$ cat src/rtl/alu_issue_ctrl.sv
// alu_issue_ctrl: sequential issue controller for a combinational 16-bit ALU.
//
// Tagged commands arrive on a valid/ready stream and are buffered in a
// DEPTH-entry FIFO. For each command the block drives registered S/A/B to
// the ALU and holds them for SETTLE_CYC cycles. It then captures Z and
// returns it with the command tag on a valid/ready response stream.
// A divide (op 3) with B == 0 is never issued. Instead it is answered
// locally with data 32'hFFFF_FFFF and rsp_err = 1.
//
// Ports:
//   clk, rst              clock (rising edge), synchronous active-high reset
//   cmd_valid/cmd_ready   command handshake (cmd_ready = FIFO not full)
//   cmd_op/a/b/tag        command fields
//   alu_s/alu_a/alu_b     registered ALU inputs; hold the last issued values
//   alu_z                 ALU result
//   rsp_valid/rsp_ready   response handshake
//   rsp_data/tag/err      captured result, command tag, divide-by-zero flag
//   stat_cmds/stat_errs   saturating handshake counters; present only when
//                         the ALU_STATS_EN macro is defined
//
// Optional feature macro: ALU_STATS_EN
module alu_issue_ctrl #(
    parameter int DEPTH      = 4,
    parameter int SETTLE_CYC = 2,
    parameter int TAG_W      = 4
) (
    input  logic             clk,
    input  logic             rst,
    input  logic             cmd_valid,
    output logic             cmd_ready,
    input  logic [3:0]       cmd_op,
    input  logic [15:0]      cmd_a,
    input  logic [15:0]      cmd_b,
    input  logic [TAG_W-1:0] cmd_tag,
    output logic [3:0]       alu_s,
    output logic [15:0]      alu_a,
    output logic [15:0]      alu_b,
    input  logic [31:0]      alu_z,
    output logic             rsp_valid,
    input  logic             rsp_ready,
    output logic [31:0]      rsp_data,
    output logic [TAG_W-1:0] rsp_tag,
    output logic             rsp_err
`ifdef ALU_STATS_EN
    ,
    output logic [15:0]      stat_cmds,
    output logic [15:0]      stat_errs
`endif
);

    localparam int PTR_W  = (DEPTH > 1) ? $clog2(DEPTH) : 1;
    localparam int FILL_W = $clog2(DEPTH + 1);
    localparam int CNT_W  = (SETTLE_CYC > 1) ? $clog2(SETTLE_CYC) : 1;
    localparam int ENT_W  = TAG_W + 36;

    typedef enum logic [1:0] {
        ST_IDLE   = 2'd0,
        ST_SETTLE = 2'd1,
        ST_RESP   = 2'd2
    } state_t;

    // FIFO storage and bookkeeping
    logic [ENT_W-1:0]  fifo_mem_r [DEPTH];
    logic [PTR_W-1:0]  wr_ptr_r;
    logic [PTR_W-1:0]  rd_ptr_r;
    logic [FILL_W-1:0] fill_r;
    logic [FILL_W-1:0] fill_n;
    logic              cmd_ready_r;
    logic              push_s;
    logic              pop_s;
    logic              fifo_empty_s;

    // FIFO head, unpacked as {op, a, b, tag}
    logic [ENT_W-1:0]  head_s;
    logic [3:0]        head_op_s;
    logic [15:0]       head_a_s;
    logic [15:0]       head_b_s;
    logic [TAG_W-1:0]  head_tag_s;
    logic              head_div0_s;

    // FSM and datapath registers with their next values
    state_t            state_r, state_n;
    logic [CNT_W-1:0]  cnt_r, cnt_n;
    logic [3:0]        alu_s_r, alu_s_n;
    logic [15:0]       alu_a_r, alu_a_n;
    logic [15:0]       alu_b_r, alu_b_n;
    logic [TAG_W-1:0]  pend_tag_r, pend_tag_n;
    logic              rsp_valid_r, rsp_valid_n;
    logic [31:0]       rsp_data_r, rsp_data_n;
    logic [TAG_W-1:0]  rsp_tag_r, rsp_tag_n;
    logic              rsp_err_r, rsp_err_n;

    assign fifo_empty_s = (fill_r == FILL_W'(0));
    assign push_s       = cmd_valid && cmd_ready_r;
    assign head_s       = fifo_mem_r[rd_ptr_r];
    assign head_op_s    = head_s[TAG_W+35:TAG_W+32];
    assign head_a_s     = head_s[TAG_W+31:TAG_W+16];
    assign head_b_s     = head_s[TAG_W+15:TAG_W];
    assign head_tag_s   = head_s[TAG_W-1:0];
    assign head_div0_s  = (head_op_s == 4'd3) && (head_b_s == 16'd0);

    // Next FIFO fill level from this cycle's push and pop.
    always_comb begin
        fill_n = fill_r;
        case ({push_s, pop_s})
            2'b10:   fill_n = fill_r + FILL_W'(1);
            2'b01:   fill_n = fill_r - FILL_W'(1);
            default: fill_n = fill_r;
        endcase
    end

    // FIFO data write; entries need no reset because fill_r qualifies them.
    always_ff @(posedge clk) begin
        if (push_s) begin
            fifo_mem_r[wr_ptr_r] <= {cmd_op, cmd_a, cmd_b, cmd_tag};
        end
    end

    // FIFO pointers, fill level and registered ready.
    // Ready is computed from the next fill level. A pop while the FIFO is
    // full therefore reopens ready one cycle later, with no path from pop
    // to ready.
    always_ff @(posedge clk) begin
        if (rst) begin
            wr_ptr_r    <= PTR_W'(0);
            rd_ptr_r    <= PTR_W'(0);
            fill_r      <= FILL_W'(0);
            cmd_ready_r <= 1'b1;
        end else begin
            if (push_s) begin
                wr_ptr_r <= wr_ptr_r + PTR_W'(1);
            end
            if (pop_s) begin
                rd_ptr_r <= rd_ptr_r + PTR_W'(1);
            end
            fill_r      <= fill_n;
            cmd_ready_r <= (fill_n != FILL_W'(DEPTH));
        end
    end

    // Issue FSM next state, datapath loads and the FIFO pop decision.
    always_comb begin
        state_n     = state_r;
        cnt_n       = cnt_r;
        alu_s_n     = alu_s_r;
        alu_a_n     = alu_a_r;
        alu_b_n     = alu_b_r;
        pend_tag_n  = pend_tag_r;
        rsp_valid_n = rsp_valid_r;
        rsp_data_n  = rsp_data_r;
        rsp_tag_n   = rsp_tag_r;
        rsp_err_n   = rsp_err_r;
        pop_s       = 1'b0;
        case (state_r)
            ST_IDLE: begin
                if (!fifo_empty_s) begin
                    pop_s = 1'b1;
                    if (head_div0_s) begin
                        // Trap locally; the ALU inputs keep their last values.
                        rsp_data_n  = 32'hFFFF_FFFF;
                        rsp_err_n   = 1'b1;
                        rsp_tag_n   = head_tag_s;
                        rsp_valid_n = 1'b1;
                        state_n     = ST_RESP;
                    end else begin
                        alu_s_n    = head_op_s;
                        alu_a_n    = head_a_s;
                        alu_b_n    = head_b_s;
                        pend_tag_n = head_tag_s;
                        cnt_n      = CNT_W'(SETTLE_CYC - 1);
                        state_n    = ST_SETTLE;
                    end
                end else begin
                    state_n = ST_IDLE;
                end
            end
            ST_SETTLE: begin
                if (cnt_r != CNT_W'(0)) begin
                    cnt_n = cnt_r - CNT_W'(1);
                end else begin
                    rsp_data_n  = alu_z;
                    rsp_err_n   = 1'b0;
                    rsp_tag_n   = pend_tag_r;
                    rsp_valid_n = 1'b1;
                    state_n     = ST_RESP;
                end
            end
            ST_RESP: begin
                if (rsp_ready) begin
                    rsp_valid_n = 1'b0;
                    state_n     = ST_IDLE;
                end else begin
                    state_n = ST_RESP;
                end
            end
            default: begin
                state_n = ST_IDLE;
            end
        endcase
    end

    // FSM state and datapath register update.
    always_ff @(posedge clk) begin
        if (rst) begin
            state_r     <= ST_IDLE;
            cnt_r       <= CNT_W'(0);
            alu_s_r     <= 4'd0;
            alu_a_r     <= 16'd0;
            alu_b_r     <= 16'd0;
            pend_tag_r  <= TAG_W'(0);
            rsp_valid_r <= 1'b0;
            rsp_data_r  <= 32'd0;
            rsp_tag_r   <= TAG_W'(0);
            rsp_err_r   <= 1'b0;
        end else begin
            state_r     <= state_n;
            cnt_r       <= cnt_n;
            alu_s_r     <= alu_s_n;
            alu_a_r     <= alu_a_n;
            alu_b_r     <= alu_b_n;
            pend_tag_r  <= pend_tag_n;
            rsp_valid_r <= rsp_valid_n;
            rsp_data_r  <= rsp_data_n;
            rsp_tag_r   <= rsp_tag_n;
            rsp_err_r   <= rsp_err_n;
        end
    end

    assign cmd_ready = cmd_ready_r;
    assign alu_s     = alu_s_r;
    assign alu_a     = alu_a_r;
    assign alu_b     = alu_b_r;
    assign rsp_valid = rsp_valid_r;
    assign rsp_data  = rsp_data_r;
    assign rsp_tag   = rsp_tag_r;
    assign rsp_err   = rsp_err_r;

`ifdef ALU_STATS_EN
    logic [15:0] stat_cmds_r;
    logic [15:0] stat_errs_r;
    logic        rsp_hs_s;

    assign rsp_hs_s = rsp_valid_r && rsp_ready;

    // Saturating counters of response handshakes and trapped divides.
    always_ff @(posedge clk) begin
        if (rst) begin
            stat_cmds_r <= 16'd0;
            stat_errs_r <= 16'd0;
        end else begin
            if (rsp_hs_s && (stat_cmds_r != 16'hFFFF)) begin
                stat_cmds_r <= stat_cmds_r + 16'd1;
            end
            if (rsp_hs_s && rsp_err_r && (stat_errs_r != 16'hFFFF)) begin
                stat_errs_r <= stat_errs_r + 16'd1;
            end
        end
    end

    assign stat_cmds = stat_cmds_r;
    assign stat_errs = stat_errs_r;
`endif

endmodule

$ cat config.mk
export PLATFORM = ihp-sg13g2
export DESIGN_NAME = alu_issue_ctrl
export DESIGN_NICKNAME = d
export VERILOG_FILES = /design/src/rtl/alu_issue_ctrl.sv
export SDC_FILE = /design/constraint.sdc
export NUM_CORES = 1
export LEC_CHECK = 0
export ABC_AREA = 1
export BUFFER_PORTS_ARGS = -buffer_cell sg13g2_buf_2
export CAP_MARGIN = 20
export CORE_MARGIN = 25
export CORE_UTILIZATION = 25
export DETAILED_ROUTE_END_ITERATION = 12
export GPL_ROUTABILITY_DRIVEN = 0
export GPL_TIMING_DRIVEN = 0
export RECOVER_POWER = 100
export SLEW_MARGIN = 15
export SYNTH_ARGS = -nofsm -noshare
export SYNTH_HDL_FRONTEND = slang
export SYNTH_SLANG_ARGS = --single-unit
$ cat constraint.sdc
create_clock -name clk -period 4.5 [get_ports clk]
set_clock_uncertainty 0.2 [all_clocks]
set_input_delay 0.225 -clock clk [delete_from_list [all_inputs] [get_ports clk]]
set_output_delay 0.225 -clock clk [all_outputs]
set_load 0.05 [all_outputs]
==> impl_metrics.ini, run 1 <==
[synthesis]
synth_warnings = 1
netlist_top_cells_count = nand2_1 (276), dfrbpq_1 (251), o21ai_1 (189)
synth_cell_type_count = 28
postSynthAreaPerCell_um2 = 16.3
yosys.area_share.simple_pct = 19.7
synth_compound_area_share_pct = 14.1
yosys.area.top_type = dfrbpq_1
ys.flop_type = dfrbpq_1
synth_most_common_cell = nand2_1
ys_ff_latch = 251
syn_inst = 1341
synth_seq_area_share_pct = 56.1
synthDominantCellAreaShare_pct = 56.1
synth_area_um2 = 21900
synth_xor_area_share_pct = 0.0662
muxShareOfSynthArea_pct = 1.24
synth_comb_area_leader = simple AND/OR/NAND/NOR gates
synthTopCellsByArea = dfrbpq_1 (56%), nand2_1 (9.1%), o21ai_1 (7.8%), a21oi_1 (5.1%), nor2_2 (3.2%)

[cts]
path_clk_slew_ns = 0.03
cts_buffers = 41
clk_latency_ns = 0.26
h-tree-depth = 3
cts_root_buf = buf_16
clockBufferDepth = 3
clock-sinks = 251
cts_setup_buffers = 0
cts_tree = built

[power]
irDropWorstVdd_mv = 10.5
powerDensity_nw_per_um2 = 347
p_leak_uw = 3.77

[floorplan]
start_util_pct = 25.5
taps = 0
die-area_um2 = 120000
ios = 151
die_h_um = 346
rows = 77
core_area_um2 = 86100
die_w_um = 346

[global_routing]
grt_pass1_vias = 10866
overflow = 0
grt.total_usage_pct = 5.96
antenna_found_initial = 0
grt_max_degree = 9
grt_pass1_wl_um = 82100

[run]
drv_cap = 0

[drt]
viasPerCell = 5.40
dr.pass1.iters = 5
remaining_drc_errors = 0
wirelength_um = 55700
drt_iter0_drc = 514
highest_layer = Metal4
dr_total_vias = 10327
wl_metal4_um = 1060
route.metal3.wl_um = 24600
wl_metal2_um = 30000
routedWlPerCell_um = 29.1
route.antenna.remaining_nets = 0

[cells_and_area]
syn_to_final_growth_pct = 27.4
fillers = 5705
regArea_um2 = 12300
n_antenna_cell = 0
multi_input_area_um2 = 7580
instances_no_fill = 1912
final_area_um2 = 27900
drive_above_1_share_pct = 9.94
nNetsFinal = 1989

[sta]
tightest_slew_ns = 0.374
fin_crit_ns = 3.63
slew_headroom_pct = 85.1
finalCritPeriodShare_pct = 80.6
drv_fanout = 0
rsz0062_at_grt = false
final-setup-viol-count = 0
holdWs_ns = 0.0265
tns_ns = 0
hold_violations = 0
slew_viol_final = 0
max_freq_ghz = 0.276

[worst_setup_path]
path_class = reg2reg
worstPathMaxFanout = 8
path_buf_inv = 12
cp.required_ns = 4.44
cp.arrival_ns = 3.57
crit_family = buffers and inverters
path_cells = buf_16, inv_1, buf_16, buf_1, buf_1, buf_1, nand2_1, a22oi_1, nor2_2, nand2_1, nor2_1, nand2_1, nand2_1, buf_8, buf_1, nand2_1, nor2b_1, buf_8, buf_1, buf_16, buf_1, nor2_1, nor2_2
slowest_stage = buf_1
start_kind = flip-flop
path_common_cell = buf_1
max_stage_delay_ns = 0.31
critPathCaptureType = flip-flop

[place]
numPortBuffers = 149
placed_area_um2 = 25800
place_inst = 1833
dp_hpwl_um = 44900

[worst_hold_path]
min_path_type = in2reg

[outcome]
outcome = finished, final reports clean
through the flow:
stage	setup slack [ns]	util, %	total power, µW
2_1_floorplan	2.86	-	6760
3_3_place_gp	2.56	29.2	7580
3_5_place_dp	1.29	29.9	7800
4_1_cts	1.26	32.9	9880
5_1_grt	0.599	32.5	10200
6_report	0.871	32.5	9690
final timing paths:
check / startpoint / to / slack [ns] / cells past startpoint
min reg2reg: fifo_mem_r[0][25]$_DFFE_PP_ / fifo_mem_r[0][25]$_DFFE_PP_ / 0.08 / 2
min: cmd_b[3] / fifo_mem_r[2][7]$_DFFE_PP_ / 0.03 / 3
max reg2reg: flip-flop / rsp_data[29]$_SDFFE_PP0P_ / 0.87 / 23
max: flip-flop / rsp_data[29]$_SDFFE_PP0P_ / 0.87 / 23
routing by layer:
layer	vias to the layer above	global-route usage (%)
Metal2	4697	14.8
Metal1	5485	-
Metal5	-	0
Metal4	0	0.112
Metal3	145	9.48
worst reg2reg max path, stage delays in order (launching register included):
cell      delay (ns)
dfrbpq_1        0.21
buf_16          0.10
inv_1           0.17
buf_16          0.13
buf_1           0.16
buf_1           0.17
buf_1           0.24
nand2_1         0.08
a22oi_1         0.12
nor2_2          0.06
nand2_1         0.07
nor2_1          0.22
nand2_1         0.16
nand2_1         0.08
buf_8           0.08
buf_1           0.16
nand2_1         0.10
nor2b_1         0.10
buf_8           0.10
buf_1           0.31
buf_16          0.16
buf_1           0.18
nor2_1          0.08
nor2_2          0.06
cells in the final DEF (no fill, tap or decap), types with 17 or more instances in the layout:
cell type	Yosys	final
a21oi_1	124	124
a22oi_1	17	17
buf_1	65	241
buf_16	9	51
buf_2	8	79
dfrbpq_1	251	251
dlygate4sd3_1	0	37
inv_1	110	112
nand2_1	276	280
nand3_1	31	31
nand4_1	34	34
nor2_1	92	119
nor2_2	65	38
o21ai_1	189	189
tiehi	1	251
sequential cells by signal (all words and copies together), names as in the netlist, named ones only:
signal / flops
alu_b: 16
rsp_err: 1
fill_r: 3
rsp_valid: 1
fifo_mem_r: 160
rsp_tag: 4
rsp_data: 32
wr_ptr_r: 2
alu_a: 16
cnt_r: 1
alu_s: 4
cmd_ready: 1
pend_tag_r: 4
state_r: 2
rd_ptr_r: 2
final cells by class:
class,instances,area share (%)
Buffer,98,4.35
Clock buffer,42,6.82
Inverter,113,2.25
Multi-Input combinational cell,878,27.1
Sequential cell,251,44.0
Tie cell,251,6.52
Timing Repair Buffer,279,8.93
repair_timing:
action / 4_1_cts / 5_1_grt
gates resized for setup: 0 / 0
hold buffers: 37 / 0
setup endpoints to repair: 0 / 0
endpoints found under the hold margin: 135 / 0
power breakdown:
group / internal, µW / switching (µW)
Combinational: 1030 / 1960
Clock: 1360 / 682
Sequential: 4360 / 295
Total: 6750 / 2940
cell families (layout without fill, tap and decap cells):
group | count (synthesis) | after routing
simple gates | 528 | 528
compound gates | 334 | 334
flops | 251 | 251
buf+inv | 211 | 532
mux | 15 | 15
other cells | 1 | 251
xor+xnor | 1 | 1
Power figures use the tool's default switching activity.
==> inputs of run 2 (changes only) <==
--- a/config.mk
+++ b/config.mk
@@ -5,7 +5,7 @@
 export SDC_FILE = /design/constraint.sdc
 export NUM_CORES = 1
 export LEC_CHECK = 0
-export ABC_AREA = 1
+export ABC_AREA = 0
 export BUFFER_PORTS_ARGS = -buffer_cell sg13g2_buf_2
 export CAP_MARGIN = 20
 export CORE_MARGIN = 25
==> constraint.sdc (replaced) <==
create_clock -name clk -period 3.06 [get_ports clk]
set_clock_uncertainty 0.2 [all_clocks]
set_input_delay 0.153 -clock clk [delete_from_list [all_inputs] [get_ports clk]]
set_output_delay 0.153 -clock clk [all_outputs]
set_load 0.05 [all_outputs]
==> run 2 against run 1 <==
  * Final area shrank 4.4%
  * Wire length shrank 17%
  * Die area shrank 6.1%
  * Hold slack gained 0.018 ns
  * Global-route usage shrank 0.61 points
  * Combinational power grew 31%
==> impl_metrics.ini, run 2 <==
[worst_setup_path]
critPathCaptureType = flip-flop
cp.arrival_ns = 2.72
cp.required_ns = 2.99
path_class = reg2reg
path_buf_inv = 7
crit_family = buffers and inverters
path_cells = buf_16, buf_16, buf_2, mux4_1, nor4_2, nand4_1, o21ai_1, buf_8, buf_2, buf_1, buf_2, mux2_1, nor2b_2
max_stage_delay_ns = 0.37
worstPathMaxFanout = 8
slowest_stage = mux4_1
path_common_cell = buf_2
start_kind = flip-flop

[cts]
cts_buffers = 41
clk_latency_ns = 0.26
h-tree-depth = 3
path_clk_slew_ns = 0.02
cts_root_buf = buf_16
cts_tree = built
clockBufferDepth = 3
clock-sinks = 251

[floorplan]
start_util_pct = 25.2
rows = 75
ios = 151
core_area_um2 = 80700
die_w_um = 335
die-area_um2 = 112000
taps = 0
die_h_um = 335

[power]
powerDensity_nw_per_um2 = 514
switchingPower_uw = 3370
switching_share_pct = 24.5
power_frac_clock_pct = 21.6
power.internal_uw = 10400
seqPwrFrac_pct = 49.7
irDropWorstVdd_mv = 7.10
pwr-share-comb_pct = 28.7
p_total_uw = 13700
p_leak_uw = 3.56

[drt]
route.antenna.remaining_nets = 0
wirelength_um = 46000
wl_metal4_um = 254
dr_total_vias = 7507
viasPerCell = 5.50
highest_layer = Metal4
wl_metal2_um = 24100
route.metal3.wl_um = 21600
remaining_drc_errors = 0
drt_iter0_drc = 286
dr.pass1.iters = 4
routedWlPerCell_um = 33.7

[synthesis]
synthTopCellsByArea = dfrbpq_1 (60%), mux2_1 (16%), mux4_1 (7.5%), nor3_1 (3.2%), nor2_1 (1.9%)
synth_warnings = 1
yosys.area.top_type = dfrbpq_1
synth_area_um2 = 20400
syn_inst = 795
synth_cell_type_count = 34
ys.flop_type = dfrbpq_1
netlist_top_cells_count = dfrbpq_1 (251), mux2_1 (177), nor3_1 (71)
synthDominantCellAreaShare_pct = 60.4
ys_ff_latch = 251
synth_seq_area_share_pct = 60.4
postSynthAreaPerCell_um2 = 25.6
synth_most_common_cell = dfrbpq_1

[sta]
tightest_slew_ns = 0.498
slew_viol_final = 0
finalCritPeriodShare_pct = 91.2
max_freq_ghz = 0.358
final-setup-viol-count = 0
slew_headroom_pct = 80.1
hold_violations = 0
fin_crit_ns = 2.79
rsz0062_at_grt = false
drv_fanout = 0
fin_ws_ns = 0.270

[place]
placed_area_um2 = 23900
dp_hpwl_um = 36000
numPortBuffers = 149
place_ws_ns = -0.446

[worst_hold_path]
min_path_type = in2reg

[global_routing]
overflow = 0
grt_max_degree = 9
antenna_found_initial = 0
grt_pass1_wl_um = 67600
grt_pass1_vias = 8407
grt.total_usage_pct = 5.34

[cells_and_area]
largest_reg_flops = 160
largest-register = fifo_mem_r
most-common-layout-cells = dfrbpq_1 (251), tiehi (251), mux2_1 (177)
final_area_um2 = 26700
nNetsFinal = 1440
syn_to_final_growth_pct = 31.2
fin_util_pct = 33.1
n_antenna_cell = 0
drive_above_1_share_pct = 11.1

[run]
drv_cap = 0

[outcome]
outcome = finished, final reports clean
-- run 2: per-layer routing --
| metal | GRT usage [%] | up-vias |
|---|---|---|
| Metal3 | 9.09 | 59 |
| Metal5 | 0 | - |
| Metal4 | 0.0189 | 0 |
| Metal1 | - | 3972 |
| Metal2 | 12.6 | 3476 |
-- run 2: timing repair --
action | in CTS | in global routing
endpoints found under the hold margin | 194 | 0
pin swaps | 1 | 1
setup buffers | 1 | 1
resized for setup | 4 | 1
hold buffers | 73 | 0
endpoints found under the setup margin | 21 | 16
-- run 2: area by class of cell --
class	count	area [µm²]
buffer	64	786
clock buffer	41	1860
clock inverter	2	16.3
fill	5083	54000
inverter	4	21.8
multi-input combinational	475	7110
sequential	251	12300
tie	251	1820
timing repair buffer	276	2810
-- run 2: per-stage QoR --
step | setup TNS [ns] | instances | hold slack, ns
floorplan | 0 | 1045 | 0.0706
global placement | 0 | 1194 | 0.0876
detailed placement | -6.67 | 1246 | 0.0967
CTS | 0 | 1363 | 0.0134
global route | 0 | 1364 | 0.0435
finish | 0 | 1364 | 0.0444
-- run 2: kinds of logic (layout without fill, tap and decap cells) --
family,after synthesis,after routing,synth area share [%]
flops,251,251,60.4
mux,222,222,23.7
simple gates,206,206,8.92
buf+inv,68,387,4.56
compound gates,40,40,1.85
xor+xnor,7,7,0.499
other cells,1,251,0.0356
-- run 2: path summary, 6_finish.rpt --
kind | startpoint | to | slack [ns] | cells after the start
worst max register to register | flip-flop | alu_a[5]$_SDFFE_PP0P_ | 0.27 | 13
worst min-delay path | cmd_valid | fill_r[1]$_SDFF_PP0_ | 0.04 | 5
worst min register to register | alu_b[3]$_SDFFE_PP0P_ | alu_b[3]$_SDFFE_PP0P_ | 0.10 | 2
worst max-delay path | flip-flop | alu_a[5]$_SDFFE_PP0P_ | 0.27 | 13
-- run 2: power by group through the flow --
stage / Sequential [µW] / Clock [µW] / Combinational (µW)
floorplan: 7190 / 0 / 2560
global placement: 6810 / 0 / 3870
detailed placement: 6870 / 0 / 4040
CTS: 6840 / 2990 / 4120
global route: 6930 / 3120 / 4230
finish: 6820 / 2970 / 3930
-- run 2: worst register-to-register path, stage by stage (launching register included) --
cell	delay [ns]
dfrbpq_1	0.21
buf_16	0.10
buf_16	0.07
buf_2	0.22
mux4_1	0.37
nor4_2	0.20
nand4_1	0.19
o21ai_1	0.18
buf_8	0.12
buf_2	0.18
buf_1	0.17
buf_2	0.19
mux2_1	0.19
nor2b_2	0.08
==> inputs of run 3 (changes only) <==
--- a/config.mk
+++ b/config.mk
@@ -9,7 +9,7 @@
 export BUFFER_PORTS_ARGS = -buffer_cell sg13g2_buf_2
 export CAP_MARGIN = 20
 export CORE_MARGIN = 25
-export CORE_UTILIZATION = 25
+export CORE_UTILIZATION = 33
 export DETAILED_ROUTE_END_ITERATION = 12
 export GPL_ROUTABILITY_DRIVEN = 0
 export GPL_TIMING_DRIVEN = 0
==> run 3 against run 2 <==
  * Hold slack improved by 0.041 ns
  * Critical endpoint is now alu_a[14]$_SDFFE_PP0P_
  * Die area decreased by 21%
  * Global-route usage rose by 0.94 points
  * Largest power group unchanged
  * Via count fell by 1.7%
==> impl_metrics.ini, run 3 (synthesis gave the netlist of run 2 again) <==
[worst_setup_path]
critPathCaptureType = flip-flop
worstPathMaxFanout = 8
path_cells = buf_16, buf_16, buf_2, mux4_1, nor4_2, nand4_1, o21ai_1, buf_8, buf_4, buf_1, buf_2, mux2_1, nor2b_1
max_stage_delay_ns = 0.36
cp.arrival_ns = 2.78
cp.required_ns = 3.01
slowest_stage = mux4_1
start_kind = flip-flop
path_class = reg2reg

[power]
irDropWorstVdd_mv = 4.20
powerDensity_nw_per_um2 = 506
p_total_uw = 13400
p_leak_uw = 2.34

[floorplan]
taps = 0
die_h_um = 298
rows = 65
start_util_pct = 33.5
ios = 151
die_w_um = 298
die-area_um2 = 89000
core_area_um2 = 60900

[worst_hold_path]
min_path_type = in2reg

[global_routing]
grt_max_degree = 9
grt_pass1_wl_um = 62900
grt_pass1_vias = 8146
overflow = 0
grt.total_usage_pct = 6.29
antenna_found_initial = 0

[drt]
dr.pass1.iters = 4
route.antenna.remaining_nets = 0
dr_total_vias = 7383
viasPerCell = 5.41
remaining_drc_errors = 0
wirelength_um = 43200
routedWlPerCell_um = 31.7
drt_iter0_drc = 314

[place]
numPortBuffers = 149
place_inst = 1246
dp_hpwl_um = 32800

[sta]
max_freq_ghz = 0.354
finalCritPeriodShare_pct = 92.4
tns_ns = 0
tightest_slew_ns = 0.544
slew_headroom_pct = 78.3
rsz0062_at_grt = false
final-setup-viol-count = 0
fin_crit_ns = 2.83
hold_violations = 0
slew_viol_final = 0
drv_fanout = 0

[cts]
cts_root_buf = buf_8
h-tree-depth = 3
path_clk_slew_ns = 0.03
clk_latency_ns = 0.29
cts_tree = built
cts_buffers = 41
clockBufferDepth = 3
clock-sinks = 251

[cells_and_area]
largest_reg_flops = 160
syn_to_final_growth_pct = 30.3
n_antenna_cell = 0
most-common-layout-cells = dfrbpq_1 (251), tiehi (251), mux2_1 (177)
drive_above_1_share_pct = 10.9
fin_util_pct = 43.6
largest-register = fifo_mem_r
instances_no_fill = 1364
fillers = 3485
nNetsFinal = 1441

[run]
drv_cap = 0

[outcome]
outcome = finished, final reports clean
-- run 3: changes by cell type in the layout (fill, tap and decap cells not counted), sizes merged --
cell,delta
dlygate4sd3,+1
inv,-2
buf,+1
-- run 3: layer usage --
layer | track usage [%] | wire (µm)
Metal5 | 0 | 0
Metal4 | 0.240 | 550
Metal3 | 10.4 | 19800
Metal2 | 15.0 | 22800
-- run 3: worst paths after layout --
path	cells past startpoint	slack, ns	start	end
setup / recovery	13	0.23	flip-flop	alu_a[14]$_SDFFE_PP0P_
hold / removal	3	0.09	rst	rsp_data[28]$_SDFFE_PP0P_
setup reg to reg	13	0.23	flip-flop	alu_a[14]$_SDFFE_PP0P_
hold reg to reg	2	0.10	alu_b[9]$_SDFFE_PP0P_	alu_b[9]$_SDFFE_PP0P_
-- run 3: repair_timing --
item                                   in CTS  in global routing
pin swaps                                   0                  2
setup endpoints to repair                  39                 19
resized for setup                           5                  2
hold buffers                               74                  0
setup buffers                               0                  2
endpoints found under the hold margin     195                  0
-- run 3: power breakdown --
| group | internal, µW | total [µW] | switching [µW] |
|---|---|---|---|
| Combinational | 2010 | 3870 | 1860 |
| Sequential | 6360 | 6810 | 457 |
| Clock | 1780 | 2730 | 945 |
| Total | 10100 | 13400 | 3270 |
-- run 3: worst max-delay path: cells and delay by family (launching register included) --
family / cells / cell delay [ns]
DFF: 1 / 0.21
AOI/OAI and AO/OA: 1 / 0.18
muxes: 2 / 0.56
buffers and inverters: 7 / 1.00
and+or+nand+nor: 3 / 0.52
-- run 3: through the flow --
step	area [µm²]	worst slack, ns	hold WS, ns
2_1_floorplan	22200	1.24	0.0706
3_3_place_gp	23500	0.812	0.0888
3_5_place_dp	23900	-0.531	0.0917
4_1_cts	26800	0.000332	0.0836
5_1_grt	26500	0.0503	0.100
6_report	26500	0.233	0.0851
-- run 3: layout make-up --
type	instances	area, µm²	area share [%]
Multi-Input combinational cell	475	7120	26.8
Buffer	64	731	2.76
Inverter	4	21.8	0.0821
Timing Repair Buffer	277	2830	10.7
Tie cell	251	1820	6.87
Sequential cell	251	12300	46.4
Clock buffer	42	1710	6.44
